### src/rtl/muldiv_sequencer.sv
// Signed MULT/DIV sequencer for the MIPS core.
// Iterative shift-add multiply and restoring divide, HI/LO held here.
module muldiv_sequencer #(
    parameter int DATA_W = 32,
    parameter int CNT_W  = 6
) (
    input  logic              clock,
    input  logic              RESET_in,
    input  logic              start_mult,
    input  logic              start_div,
    input  logic [DATA_W-1:0] A,
    input  logic [DATA_W-1:0] B,
    output logic              busy,
    output logic              done,
    output logic              div0,
    output logic [DATA_W-1:0] HI,
    output logic [DATA_W-1:0] LO
);

    typedef enum logic [2:0] {
        S_IDLE,
        S_MULT,
        S_DIV,
        S_FIX,
        S_DONE,
        S_DZ
    } state_t;

    localparam logic [CNT_W-1:0] LAST = CNT_W'(DATA_W - 1);

    state_t              state_q;
    logic [CNT_W-1:0]    cnt_q;
    // upper half: partial product / remainder
    // lower half: multiplier / quotient
    logic [2*DATA_W-1:0] acc_q;
    // multiplicand or divisor magnitude
    logic [DATA_W-1:0]   opnd_q;
    logic                is_div_q;
    logic                neg_lo_q;
    logic                neg_hi_q;
    logic                busy_q;
    logic                done_q;
    logic                div0_q;
    logic [DATA_W-1:0]   hi_q;
    logic [DATA_W-1:0]   lo_q;

    logic [DATA_W-1:0]   abs_a;
    logic [DATA_W-1:0]   abs_b;
    logic [DATA_W:0]     mul_sum;
    logic [2*DATA_W-1:0] mul_d;
    logic [DATA_W:0]     rem_sh;
    logic                rem_ge;
    logic [DATA_W-1:0]   rem_sub;
    logic [2*DATA_W-1:0] div_d;
    logic [2*DATA_W-1:0] prod_fix;
    logic [DATA_W-1:0]   quo_fix;
    logic [DATA_W-1:0]   rem_fix;

    // Operand magnitudes, one iteration step of each op, and sign fix-up.
    always_comb begin
        abs_a = A[DATA_W-1] ? -A : A;
        abs_b = B[DATA_W-1] ? -B : B;

        mul_sum = {1'b0, acc_q[2*DATA_W-1:DATA_W]}
                + (acc_q[0] ? {1'b0, opnd_q} : '0);
        mul_d   = {mul_sum, acc_q[DATA_W-1:1]};

        // The subtract result always fits DATA_W bits when it is kept.
        rem_sh  = {acc_q[2*DATA_W-1:DATA_W], acc_q[DATA_W-1]};
        rem_ge  = rem_sh >= {1'b0, opnd_q};
        rem_sub = rem_sh[DATA_W-1:0] - opnd_q;
        if (rem_ge) begin
            div_d = {rem_sub, acc_q[DATA_W-2:0], 1'b1};
        end else begin
            div_d = {rem_sh[DATA_W-1:0], acc_q[DATA_W-2:0], 1'b0};
        end

        prod_fix = neg_lo_q ? -acc_q : acc_q;
        quo_fix  = neg_lo_q ? -acc_q[DATA_W-1:0] : acc_q[DATA_W-1:0];
        rem_fix  = neg_hi_q ? -acc_q[2*DATA_W-1:DATA_W]
                            : acc_q[2*DATA_W-1:DATA_W];
    end

    // Control FSM with datapath registers and registered status outputs.
    always_ff @(posedge clock or posedge RESET_in) begin
        if (RESET_in) begin
            state_q  <= S_IDLE;
            cnt_q    <= '0;
            acc_q    <= '0;
            opnd_q   <= '0;
            is_div_q <= 1'b0;
            neg_lo_q <= 1'b0;
            neg_hi_q <= 1'b0;
            busy_q   <= 1'b0;
            done_q   <= 1'b0;
            div0_q   <= 1'b0;
            hi_q     <= '0;
            lo_q     <= '0;
        end else begin
            done_q <= 1'b0;
            div0_q <= 1'b0;
            case (state_q)
                S_IDLE: begin
                    if (start_mult) begin
                        state_q  <= S_MULT;
                        cnt_q    <= '0;
                        acc_q    <= {{DATA_W{1'b0}}, abs_b};
                        opnd_q   <= abs_a;
                        is_div_q <= 1'b0;
                        neg_lo_q <= A[DATA_W-1] ^ B[DATA_W-1];
                        neg_hi_q <= A[DATA_W-1] ^ B[DATA_W-1];
                        busy_q   <= 1'b1;
                    end else if (start_div) begin
                        if (B != '0) begin
                            state_q  <= S_DIV;
                            cnt_q    <= '0;
                            acc_q    <= {{DATA_W{1'b0}}, abs_a};
                            opnd_q   <= abs_b;
                            is_div_q <= 1'b1;
                            neg_lo_q <= A[DATA_W-1] ^ B[DATA_W-1];
                            neg_hi_q <= A[DATA_W-1];
                            busy_q   <= 1'b1;
                        end else begin
                            state_q <= S_DZ;
                        end
                    end
                end
                S_MULT: begin
                    acc_q <= mul_d;
                    cnt_q <= cnt_q + CNT_W'(1);
                    if (cnt_q == LAST) begin
                        state_q <= S_FIX;
                    end
                end
                S_DIV: begin
                    acc_q <= div_d;
                    cnt_q <= cnt_q + CNT_W'(1);
                    if (cnt_q == LAST) begin
                        state_q <= S_FIX;
                    end
                end
                S_FIX: begin
                    if (is_div_q) begin
                        hi_q <= rem_fix;
                        lo_q <= quo_fix;
                    end else begin
                        hi_q <= prod_fix[2*DATA_W-1:DATA_W];
                        lo_q <= prod_fix[DATA_W-1:0];
                    end
                    cnt_q   <= '0;
                    state_q <= S_DONE;
                    done_q  <= 1'b1;
                    busy_q  <= 1'b0;
                end
                S_DONE: begin
                    state_q <= S_IDLE;
                end
                // div0 is raised on the way out of DZ, HI/LO untouched
                S_DZ: begin
                    state_q <= S_IDLE;
                    div0_q  <= 1'b1;
                end
                default: begin
                    state_q <= S_IDLE;
                    busy_q  <= 1'b0;
                end
            endcase
        end
    end

    assign busy = busy_q;
    assign done = done_q;
    assign div0 = div0_q;
    assign HI   = hi_q;
    assign LO   = lo_q;

endmodule

### config.mk
export PLATFORM = ihp-sg13g2
export DESIGN_NAME = muldiv_sequencer
export DESIGN_NICKNAME = d
export VERILOG_FILES = /design/src/rtl/muldiv_sequencer.sv
export SDC_FILE = /design/constraint.sdc
export NUM_CORES = 1
export LEC_CHECK = 0
export BUFFER_PORTS_ARGS = -buffer_cell sg13g2_buf_1
export CAP_MARGIN = 15
export CORE_ASPECT_RATIO = 1.4
export CORE_MARGIN = 25
export CORE_UTILIZATION = 56
export DETAILED_ROUTE_END_ITERATION = 6
export PLACE_DENSITY = 0.77
export SLEW_MARGIN = 5
export SYNTH_ARGS = -nofsm -noshare
export SYNTH_HDL_FRONTEND = slang
export SYNTH_SLANG_ARGS = --single-unit
export TNS_END_PERCENT = 50
### constraint.sdc
create_clock -name clock -period 3.2 [get_ports clock]
set_input_delay 0 -clock clock [delete_from_list [all_inputs] [get_ports clock]]
set_output_delay 0 -clock clock [all_outputs]
set_load 0.01 [all_outputs]
# ---- After elaboration in Yosys (flattened, before gate mapping)
# Cells that the tools add are included.
dict set report op_classes {
  addsub 8
  magnitude_cmp 1
  eq_ne 9
  n_mux 38
  bitwise_logic 2
  reduce_logical 13
}
# op n
set op_table {}
lappend op_table {{32-bit 2-to-1 mux} 10}
lappend op_table {{64-bit 2-to-1 mux} 5}
lappend op_table {{64-bit case mux with 3 select lines} 1}
lappend op_table {{32-bit negation} 4}
lappend op_table {{64-bit negation} 1}
lappend op_table {{32-bit by 32-bit adder with 33-bit output} 1}
lappend op_table {{33-bit by 32-bit greater-or-equal comparator with 1-bit output} 1}
lappend op_table {{32-bit nonzero test} 1}
lappend op_table {{32-bit subtractor} 1}
lappend op_table {{6-bit 2-to-1 mux} 3}
lappend op_table {{6-bit case mux with 3 select lines} 1}
lappend op_table {{1-bit 2-to-1 mux} 12}
lappend op_table {{3-bit 2-to-1 mux} 4}
lappend op_table {{3-bit AND reduction} 4}
lappend op_table {{3-bit case mux with 3 select lines} 1}
lappend op_table {{6-bit by 1-bit adder with 6-bit output (second input constant)} 1}
lappend op_table {{3-bit by 2-bit == test with 1-bit output (second input constant)} 2}
lappend op_table {{3-bit == test (second input constant)} 2}
lappend op_table {{6-bit by 5-bit == test with 1-bit output (second input constant)} 1}
lappend op_table {{3-bit != test (second input constant)} 2}
lappend op_table {{3-bit nonzero test} 2}
lappend op_table {{2-bit nonzero test} 2}
lappend op_table {{4-bit OR reduction} 1}
lappend op_table {{3-bit by 1-bit == test with 1-bit output (second input constant)} 1}
lappend op_table {{other kinds (7)} 7}
dict set report word_totals {
  ff_bits 175
  inputBits 68
  elab_cells 83
}

# ---- Logic depth before layout (Yosys ltp)
# Gate-level depths: netlist of the first run.
dict set report logic_depth {
  ltp_word 6
  ltp_mapped 20
  depth_no_buf 13
}

# ---- Worst setup path after synthesis of the first run
# Ideal clock, no wire load.
dict set report synth_path {
  path_kind {reg-to-reg}
  from {register opnd_q[1]}
  to {register acc_q[59]}
  setup_time_ps 122
  arrival_time_ps 2319
  required_ps 3078
  setup_slack_ps 759
  stages_incl_launch_ff 20
  n_path_buf 6
  synth_period_minus_slack_ps 2441
  path_cell_list {dfrbpq_1 -> buf_8 -> nand2b_2 -> a221oi_1 -> or4_2 -> nand4_1 -> buf_4 -> a21oi_2 -> o21ai_1 -> buf_4 -> a221oi_1 -> o21ai_1 -> a221oi_1 -> buf_4 -> a21oi_1 -> buf_4 -> a21o_1 -> buf_4 -> or4_1 -> nand3_1}
}
dict set report synth_between {
  elab_chain_len 3
}
# item line
set synth_rtl {}
lappend synth_rtl {{start, declared} 37} ;# logic [DATA_W-1:0] opnd_q;
lappend synth_rtl {{start signal, assigned} 108} ;# opnd_q <= abs_a;
lappend synth_rtl {{start signal, assigned} 118} ;# opnd_q <= abs_b;
lappend synth_rtl {{32-bit subtractor (tied with other cells)} 71} ;# rem_sub = rem_sh[DATA_W-1:0] - opnd_q;
lappend synth_rtl {{64-bit 2-to-1 mux or 32-bit by 32-bit adder with 33-bit output (tied branches)} {72, 65}}
lappend synth_rtl {{64-bit case mux with 3 select lines (*)} 102} ;# case (state_q)
lappend synth_rtl {{end signal, assigned} 107} ;# acc_q <= {{DATA_W{1'b0}}, abs_b};
lappend synth_rtl {{end signal, assigned} 117} ;# acc_q <= {{DATA_W{1'b0}}, abs_a};
lappend synth_rtl {{end signal, assigned} 129} ;# acc_q <= mul_d;
lappend synth_rtl {{end, declared} 35} ;# logic [2*DATA_W-1:0] acc_q;
# Every way passes the cells marked *; elsewhere a longest branch is shown, timed or not.
# A chain may end at the register's enable or synchronous reset.

# ---- Worst setup path after layout of the first run
dict set report layout_path {
  from {register acc_q[32]}
  to {register acc_q[42]}
}
dict set report layout_between {
  elab_chain_len 3
}
# item line
set layout_rtl {}
lappend layout_rtl {{32-bit subtractor or 33-bit by 32-bit greater-or-equal comparator with 1-bit output (tied branches)} {71, 70}}
lappend layout_rtl {{64-bit 2-to-1 mux} 72} ;# if (rem_ge) begin
lappend layout_rtl {{64-bit case mux with 3 select lines (*)} 102}
# Marked as above.

==> flow_summary_export.csv, run 1 <==
group,metric,value,unit
outcome,status,"complete, but fails checks",
outcome,failed_checks,"fanout limit",
drt,wl_per_cell,29.36,µm
placement,gp_congestion,0.5547,
setup_path,cp_top_family,"compound AO/OA/AOI/OAI gates",
pwr,power,14590,µW
global_routing,grt_pass1_wl,107.7,mm
global_routing,gr-usage-metal4,0.01882,
final_layout,layout-drive-gt1-share,0.03614,
final_layout,stdcell_area,30660,µm²
final_layout,n_antenna_cell,0,
timing,finalClockSkew,0.009054,ns
global_routing,grt-ovfl-total,0,
timing,setup_ws,0.1808,ns
global_routing,metal3_usage,0.1706,
synthesis,post_synth.cell_area_avg,12.78,µm²
pwr,p_leak,1.331,µW
synthesis,synth_area,28170,µm²
setup_path,crit_fanout,8,
setup_path,max_stage_delay,0.27,ns
timing,fmax,331.2,MHz
synthesis,yosysSeqAreaShare,0.3044,
timing,hold_viol,0,
clock_network,cts-root-buf,"buf_8",
clock_network,cts_buffer_depth,3,
die,dieArea,75540,µm²
setup_path,r2r_setup_slack,0.18,ns
drt,dr_wl_metal4,8.682,mm
synthesis,synthTopCellsByArea,"dfrbpq_1 (30%), o21ai_1 (10%), xnor2_1 (7.7%), nand2_1 (6.9%), buf_1 (5.4%)",
worst_hold_path,hold_class,"input pin to flop",
drt,vias,16760,
die,taps,0,
final_layout,final_common_cell,"buf_1",
drt,wl_metal3,28.43,mm
timing,slew_viol_final,0,
timing,period_minus_slack,3.019,ns
final_layout,final_cell_mix,"buf_1 (372), o21ai_1 (321), nand2_1 (268)",
synthesis,ys.flop_type,"dfrbpq_1",
drt,drt_pass1_iterations,5,
final_layout,areaGrowthSynthToFinish,8.851,%
clock_network,clock_sinks,175,
global_routing,grt.total_usage,0.1212,
drt,drt-vias-per-instance,6.964,
synthesis,netlist.area_leader.share,0.3044,
drt,drc,0,
clock_network,cts_made_buffers,49,
setup_path,endpoint_kind,"flop",
synthesis,yosysTopAreaCell,"dfrbpq_1",
setup_path,slowest_stage,"dfrbpq_1",
die,die_h,315.4,µm
drt,ant_nets,0,
timing,rsz0062_at_grt,"true",
clock_network,cts_tree,"built",
drt,drtIter0Drc,1528,
synthesis,synth_nets,2272,
drt,routed_wl,70.66,mm
die,rows,69,
placement,placed_area,28410,µm²
setup_path,cp.depth,18,
setup_path,reg2reg_depth,18,
timing,setup_viol,0,
placement,dpl_worst_slack,0.1257,ns
clock_network,h-tree-depth,5,
synthesis,yosysUniqueCellTypes,37,
setup_path,worstSetupStartpointType,"flop",
placement,hpwlAfterDp,56.50,mm
flow_run,max_cap_viol_count,0,
clock_network,clk_latency,0.38,ns
setup_path,crit_buf_inv,5,
timing,drv_fanout,1,
clock_network,path_clk_slew,0.03,ns
global_routing,grt_pass1_vias,15420,
setup_path,critPathRequiredTime,3.45,ns
timing,tightestPinTransition,0.5165,ns
die,core_area,49200,µm²
global_routing,grt_max_degree,17,
pwr,irDropWorstVdd,0.01248,V
setup_path,worstSetupPathType,"flop to flop",
die,io-pin-count,135,
setup_path,cp.arrival,3.27,ns
pwr,power_density,475.9,nW/µm²
worst_hold_path,hold_path_depth,5,
final_layout,nets,2462,
global_routing,antenna_found_initial,0,
die,die_w,239.5,µm
global_routing,busiest_layer,"Metal2",
setup_path,crit_chain,"buf_2, nand2b_2, a221oi_1, or4_1, nand4_1, a21oi_2, o21ai_1, a221oi_1, buf_2, o21ai_1, a221oi_1, buf_1, a21oi_2, buf_2, buf_1, a221oi_1, xnor2_1, o21ai_1",
timing,fin_crit_sh,0.9435,
placement,port_buffers,134,
die,start_util,0.5725,
setup_path,crit_top_cell,"a221oi_1",
synthesis,synth-seq-cells,175,
synthesis,yosys_warnings,1,
timing,timing.max_slew.rel_slack,0.7940,
synthesis,netlist_instances,2204,
global_routing,grtUsagemetal2,0.3137,
drt,metal2_length,33.42,mm
## final timing paths
kind / startpoint / endpoint
worst max-delay path: acc_q[32] / acc_q[42]
worst min-delay path: A[4] / opnd_q[4]
worst max register to register: acc_q[32] / acc_q[42]
worst min register to register: HI[14] / HI[14]
max in group asynchronous: RESET_in / acc_q[26]
min in group asynchronous: RESET_in / LO[29]
## worst register-to-register path: stages, from the launching register on
cell and delay, ns:
dfrbpq_1 0.27, buf_2 0.16, nand2b_2 0.05, a221oi_1 0.17, or4_1 0.14, nand4_1 0.19, a21oi_2 0.17, o21ai_1 0.13
a221oi_1 0.21, buf_2 0.14, o21ai_1 0.10, a221oi_1 0.22, buf_1 0.13, a21oi_2 0.14, buf_2 0.15, buf_1 0.12
a221oi_1 0.21, xnor2_1 0.13, o21ai_1 0.08
## through the flow
stage                     hold WS (ns)    util  setup TNS [ns]  cells
final                          0.03613  0.6232               0   2407
after global routing           0.02323  0.6232        -0.09951   2407
after CTS                   0.00001235  0.6213               0   2398
after detailed placement        0.2466  0.5775               0   2299
after global placement          0.2484  0.5775               0   2299
after floorplan                 0.1561       -               0   2204
## final cells by class
cell class / instances / area [µm²]
fill: 2614 / 18540
multi-input combinational: 1649 / 16520
sequential: 175 / 8573
timing repair buffer: 430 / 3491
clock buffer: 49 / 1504
inverter: 89 / 486.3
clock inverter: 15 / 81.65
## kinds of logic (layout without fill, tap and decap cells)
family                    count (synthesis)  after routing  share of synthesized area
DFF                                     175            175                     0.3044
and+or+nand+nor                         791            791                     0.2411
xor gates and xnor gates                207            207                     0.1067
buffers and inverters                   380            583                     0.1093
muxes                                    26             26                    0.01675
AOI/OAI and AO/OA                       625            625                     0.2218
## synth_stat cells (2+ instances only)
master,instances
nor4_2,5
o21ai_1,321
or3_1,10
and4_1,8
a221oi_1,57
buf_1,209
nand2b_1,45
nor3_1,47
nor2b_1,36
buf_8,8
a21oi_1,134
nor4_1,28
a21o_1,31
or4_1,15
a22oi_1,80
xnor2_1,149
and2_1,37
nand3b_1,4
nor2_1,158
nand2_1,269
nand3_1,42
or2_1,49
a21oi_2,2
and3_1,5
mux2_1,26
nand2b_2,2
dfrbpq_1,175
buf_2,40
xor2_1,58
inv_1,88
buf_4,33
nand4_1,28
## per-layer routing
| metal | part of all wire | vias up |
|---|---|---|
| Metal1 | - | 7994 |
| Metal2 | 0.47 | 7675 |
| Metal3 | 0.40 | 1072 |
| Metal4 | 0.12 | 21 |
| Metal5 | 0.0018 | - |
## flip-flops by register name, indices dropped and copies added (netlist names), 3 cells and up
signal / cells
HI: 32
LO: 32
acc_q: 64
cnt_q: 6
opnd_q: 32
state_q: 3
## power breakdown
part	switching (µW)	internal (µW)	total, µW
combinational	4470	2750	7220
sequential	691	4400	5100
clock	775	1500	2270
## repair_timing
action	in CTS	in global routing
hold buffers	35	0
setup buffers	0	9
endpoints found under the hold margin	22	0
resized for setup	0	7
setup endpoints to repair	0	26
Power figures use the tool's default switching activity.
==> run 2: changes to the inputs <==
--- a/config.mk
+++ b/config.mk
@@ -5,10 +5,10 @@
 export SDC_FILE = /design/constraint.sdc
 export NUM_CORES = 1
 export LEC_CHECK = 0
+export ABC_AREA = 1
 export BUFFER_PORTS_ARGS = -buffer_cell sg13g2_buf_1
 export CAP_MARGIN = 15
 export CORE_ASPECT_RATIO = 1.4
-export CORE_MARGIN = 25
 export CORE_UTILIZATION = 56
 export DETAILED_ROUTE_END_ITERATION = 6
 export PLACE_DENSITY = 0.77
==> run 2 against run 1 <==
  * The flow finishes with violations (fanout limit, setup timing)
  * Core utilization grew 5.7 points
  * Non-clock buffer count increased by 240
  * Flip-flop and latch count is the same
  * Largest power group unchanged
  * Highest routed layer unchanged
  * Synthesized cell count shrank 9.1%
  * Clock skew down 0.0025 ns
  * Sequential power fell by 2%
  * Final area is 2.7% higher
==> flow_summary_export.csv, run 2 <==
group,metric,value,unit
pwr,p_leak,1.154,µW
global_routing,grt-ovfl-total,0,
synthesis,synth.most_common_cell,"a21oi_1",
placement,gp_congestion,0.5498,
final_layout,stdcell_area,31490,µm²
global_routing,grt_pass1_vias,14650,
synthesis,yosys_warnings,1,
timing,setup_viol,58,
timing,hold_viol,0,
final_layout,regMostFlops,"acc_q",
die,rows,67,
clock_network,h-tree-depth,5,
clock_network,clk_latency,0.38,ns
clock_network,cts-root-buf,"buf_8",
final_layout,nets,2647,
setup_path,worstSetupPathType,"flop to flop",
synthesis,synth_nets,2072,
setup_path,worstSetupStartpointType,"flop",
drt,drt_pass1_iterations,5,
setup_path,max_stage_delay,0.21,ns
clock_network,cts_buffer_depth,3,
synthesis,netlist.area_leader.share,0.3253,
die,die_h,291.7,µm
synthesis,yosysTopAreaCell,"dfrbpq_1",
setup_path,critPathRequiredTime,3.46,ns
final_layout,fin_util,0.6800,
drt,drc,0,
synthesis,synth_area,26350,µm²
synthesis,synth-seq-cells,175,
timing,fmax,279.5,MHz
synthesis,yosysSeqAreaShare,0.3253,
timing,fin_crit_sh,1.118,
worst_hold_path,hold_class,"input pin to flop",
pwr,power,15590,µW
final_layout,layout-drive-gt1-share,0.1181,
global_routing,antenna_found_initial,0,
timing,drv_fanout,1,
outcome,failed_checks,"fanout limit, setup timing",
synthesis,ys.flop_type,"dfrbpq_1",
outcome,status,"complete, but fails checks",
drt,drt-vias-per-instance,6.315,
final_layout,n_antenna_cell,0,
synthesis,post_synth.cell_area_avg,13.15,µm²
placement,dpl_worst_slack,-0.2316,ns
global_routing,grt_pass1_wl,98.88,mm
timing,rsz0062_at_grt,"true",
drt,vias,16370,
drt,routed_wl,66.54,mm
pwr,irDropWorstVdd,0.007750,V
die,die_w,218.3,µm
timing,period_minus_slack,3.578,ns
final_layout,areaGrowthSynthToFinish,19.51,%
die,dieArea,63680,µm²
drt,wl_per_cell,25.67,µm
final_layout,largest_reg_flops,64,
worst_hold_path,hold_path_depth,5,
placement,port_buffers,134,
clock_network,clock_sinks,175,
synthesis,yosysUniqueCellTypes,37,
die,start_util,0.5690,
synthesis,synthTopCellsByArea,"dfrbpq_1 (33%), a21oi_1 (8.4%), xnor2_1 (6.9%), o21ai_1 (6.7%), nand2_1 (6.7%)",
timing,finalClockSkew,0.006596,ns
setup_path,cp.arrival,3.84,ns
clock_network,cts_made_buffers,49,
setup_path,crit_fanout,3,
placement,hpwlAfterDp,47.20,mm
setup_path,reg2reg_depth,36,
placement,placed_area,27190,µm²
clock_network,path_clk_slew,0.03,ns
drt,drtIter0Drc,1368,
final_layout,final_common_cell,"buf_1",
setup_path,endpoint_kind,"flop",
clock_network,cts_tree,"built",
drt,ant_nets,0,
die,taps,0,
pwr,power_density,495.1,nW/µm²
setup_path,slowest_stage,"dfrbpq_1",
final_layout,final_cell_mix,"buf_1 (590), nor2_1 (222), a21oi_1 (211)",
timing,setup_ws,-0.3777,ns
timing,tightestPinTransition,0.5734,ns
timing,slew_viol_final,0,
timing,whs,0.03143,ns
synthesis,synth_common_cells,"a21oi_1 (245), nand2_1 (242), nor2_1 (227), inv_1 (197), o21ai_1 (195)",
setup_path,crit_top_cell,"nand2_2",
flow_run,max_cap_viol_count,0,
die,core_area,46320,µm²
global_routing,grt_max_degree,17,
synthesis,netlist_instances,2004,
die,io-pin-count,135,
global_routing,grt.total_usage,0.1320,
timing,timing.max_slew.rel_slack,0.7713,
[run 2: cell count changes in the layout (fill, tap and decap cells not counted), sizes merged, moves of 25 or more]
cell	before	now
o21ai	321	195
nor2	158	250
nand3	42	96
and2	37	4
buf	444	707
a22oi	80	51
or2	49	0
a221oi	57	3
mux2	26	1
inv	104	232
a21oi	136	251
xor2	58	27
nor4	33	3
[run 2: area by class of cell]
cell class,count,area (µm²)
clock buffers,49,1504
clock inverters,15,81.65
fillers,2253,14820
inverters,217,1325
multi-input cells,1466,14210
flip-flops and latches,175,8584
repair buffers,670,5790
[run 2: layer usage]
metal | up-vias | track usage | wire [µm] | part of all wire
Metal2 | 7377 | 0.3577 | 33320 | 0.50
Metal1 | 7851 | - | - | -
Metal5 | - | 0 | 106 | 0.0016
Metal4 | 22 | 0.01911 | 8346 | 0.13
Metal3 | 1118 | 0.1741 | 24760 | 0.37
[run 2: where the power goes]
part           switching (µW)  internal [µW]
combinational            4850           3480
clock                     775           1500
sequential                548           4450
total                    6170           9420
[run 2: metrics by stage]
stage | instances | setup TNS [ns]
floorplan | 2004 | 0
global placement | 2293 | -1.354
detailed placement | 2293 | -9.145
CTS | 2575 | -0.3389
global route | 2592 | -36.66
finish | 2592 | -9.210
[run 2: path summary, 6_finish.rpt]
path / from / end / slack [ns]
worst max-delay path: opnd_q[0] / acc_q[62] / -0.38
worst min-delay path: B[28] / opnd_q[28] / 0.03
worst max register to register: opnd_q[0] / acc_q[62] / -0.38
worst min register to register: cnt_q[5] / cnt_q[5] / 0.30
max in group asynchronous: RESET_in / is_div_q / 2.21
min in group asynchronous: RESET_in / acc_q[48] / 0.16
[run 2: critical path, delay by kind of cell, from the launching register on]
kind,cells,cell delay (ns)
buf+inv,3,0.35
compound gates,3,0.39
simple gates,30,2.50
flops,1,0.21
[run 2: timing repair]
item	CTS	global route
setup buffers	205	76
hold buffers	13	0
hold endpoints to repair	11	0
endpoints found under the setup margin	44	125
gates resized for setup	33	131
gates cloned	0	0
pin swaps	11	57
[run 2: cells by family (layout without fill, tap and decap cells)]
logic type                count (synthesis)  after routing  synth area share
xor gates and xnor gates                153            153           0.08428
AOI/OAI and AO/OA                       527            527            0.1905
and+or+nand+nor                         785            785            0.2497
buffers and inverters                   363            951            0.1496
DFF                                     175            175            0.3253
muxes                                     1              1         0.0006886
==> run 3: changes to the inputs <==
--- a/config.mk
+++ b/config.mk
@@ -12,8 +12,8 @@
 export CORE_UTILIZATION = 56
 export DETAILED_ROUTE_END_ITERATION = 6
 export PLACE_DENSITY = 0.77
+export RECOVER_POWER = 100
 export SLEW_MARGIN = 5
 export SYNTH_ARGS = -nofsm -noshare
 export SYNTH_HDL_FRONTEND = slang
 export SYNTH_SLANG_ARGS = --single-unit
-export TNS_END_PERCENT = 50
==> run 3 against run 2 <==
  * The run still ends with fanout limit, setup timing unresolved
  * Cell count grew 4.2%
  * Worst hold slack gained 0.0084 ns
  * Final area grew 4.6%
  * Fmax grew 1.2%
  * Critical path depth grew 2
  * Critical path type unchanged
  * Largest cell class unchanged
  * Largest power group unchanged
  * Highest routed layer unchanged
==> flow_summary_export.csv, run 3 (same netlist as run 2, synthesis figures left out) <==
group,metric,value,unit
clock_network,path_clk_slew,0.03,ns
timing,timing.max_slew.rel_slack,0.7873,
clock_network,cts_buffer_depth,3,
die,taps,0,
clock_network,h-tree-depth,5,
drt,drt_pass1_iterations,5,
worst_hold_path,hold_class,"input pin to flop",
timing,slew_viol_final,0,
drt,drc,0,
global_routing,grt-ovfl-total,0,
clock_network,clk_latency,0.38,ns
setup_path,crit_fanout,3,
drt,vias,17140,
pwr,power_density,494.5,nW/µm²
clock_network,cts_made_buffers,49,
die,die_h,291.7,µm
die,dieArea,63680,µm²
global_routing,grt.total_usage,0.1387,
setup_path,cp.arrival,3.78,ns
final_layout,largest_reg_flops,64,
drt,drtIter0Drc,1471,
timing,hold_viol,0,
timing,setup_ws,-0.3342,ns
timing,fmax,282.9,MHz
timing,finalClockSkew,0.01156,ns
final_layout,fill_cells,2050,
final_layout,nets,2757,
global_routing,grt_pass1_vias,15190,
placement,dpl_worst_slack,-0.2316,ns
final_layout,final_cell_mix,"buf_1 (679), nor2_1 (220), inv_1 (207)",
global_routing,grt_pass1_wl,103.4,mm
placement,hpwlAfterDp,47.20,mm
die,start_util,0.5690,
timing,fin_crit_sh,1.104,
placement,gp_congestion,0.5498,
global_routing,antenna_found_initial,0,
setup_path,slowest_stage,"dfrbpq_2",
timing,drv_fanout,1,
setup_path,critPathRequiredTime,3.45,ns
drt,ant_nets,0,
setup_path,crit_top_cell,"buf_1",
final_layout,layout-drive-gt1-share,0.1321,
timing,tightestPinTransition,0.5334,ns
clock_network,cts_tree,"built",
outcome,status,"complete, but fails checks",
setup_path,worstSetupPathType,"flop to flop",
drt,drt-vias-per-instance,6.344,
drt,routed_wl,70.50,mm
drt,wl_per_cell,26.09,µm
final_layout,final_common_cell,"buf_1",
drt,metal2_length,34.78,mm
setup_path,endpoint_kind,"flop",
global_routing,grt_max_degree,17,
die,io-pin-count,135,
setup_path,max_stage_delay,0.20,ns
final_layout,regMostFlops,"acc_q",
die,die_w,218.3,µm
die,core_area,46320,µm²
pwr,irDropWorstVdd,0.009973,V
setup_path,worstSetupStartpointType,"flop",
die,rows,67,
outcome,failed_checks,"fanout limit, setup timing",
flow_run,max_cap_viol_count,0,
pwr,p_leak,1.113,µW
drt,wl_metal3,25.84,mm
drt,dr_wl_metal4,9.828,mm
timing,period_minus_slack,3.534,ns
clock_network,clock_sinks,175,
final_layout,n_antenna_cell,0,
timing,whs,0.03986,ns
final_layout,areaGrowthSynthToFinish,25.01,%
timing,setup_viol,71,
placement,port_buffers,134,
timing,rsz0062_at_grt,"true",
clock_network,cts-root-buf,"buf_8",
## run 3: metrics by stage
| step | util | TNS (ns) | instances | power [µW] | cell area (µm²) |
|---|---|---|---|---|---|
| after detailed placement | 0.5869 | -9.145 | 2293 | 11790 | 27190 |
| final | 0.7113 | -9.303 | 2702 | 16290 | 32940 |
| after CTS | 0.6805 | -0.3448 | 2699 | 14620 | 31520 |
| after global routing | 0.7113 | -37.02 | 2702 | 17230 | 32940 |
| after global placement | 0.5869 | -1.354 | 2293 | 11580 | 27190 |
| after floorplan | - | 0 | 2004 | 10450 | 26350 |
## run 3: layout make-up
class                   count  area (µm²)  area share
clock inverters            15       81.65    0.002478
repair buffers            780        7080      0.2149
flip-flops and latches    175        8586      0.2606
clock buffers              49        1504     0.04566
inverters                 217        1359     0.04125
multi-input cells        1466       14330      0.4351
## run 3: worst paths after layout
path,slack [ns],end,cells after the start,from
max,-0.33,acc_q[51],38,acc_q[33]
min reg2reg,0.30,cnt_q[5],2,cnt_q[5]
max reg2reg,-0.33,acc_q[51],38,acc_q[33]
min in group asynchronous,0.18,acc_q[48],2,RESET_in
max in group asynchronous,2.19,acc_q[15],5,RESET_in
min,0.04,opnd_q[28],5,B[28]
## run 3: per-layer routing
layer / part of all wire / track usage / up-vias
Metal1: - / - / 8081
Metal2: 0.49 / 0.3778 / 7753
Metal3: 0.37 / 0.1766 / 1286
Metal4: 0.14 / 0.02587 / 21
Metal5: 0.00062 / 0 / -
## run 3: worst max-delay path, delay by kind of cell (launching register included)
family / cells / cell delay (ns)
simple gates: 19 / 1.68
buf+inv: 13 / 0.97
flops: 1 / 0.20
xor+xnor: 1 / 0.11
compound gates: 5 / 0.48
## run 3: report_power, final
group | internal, µW | total (µW) | switching (µW)
Combinational | 3920 | 9000 | 5080
Clock | 1500 | 2290 | 789
Sequential | 4450 | 5000 | 556
## run 3: repair_timing
action	in CTS	in global routing
hold buffers	13	0
pin swaps	12	87
endpoints found under the hold margin	11	0
resized for setup	35	208
setup buffers	330	113
gates cloned	0	0
endpoints found under the setup margin	44	134
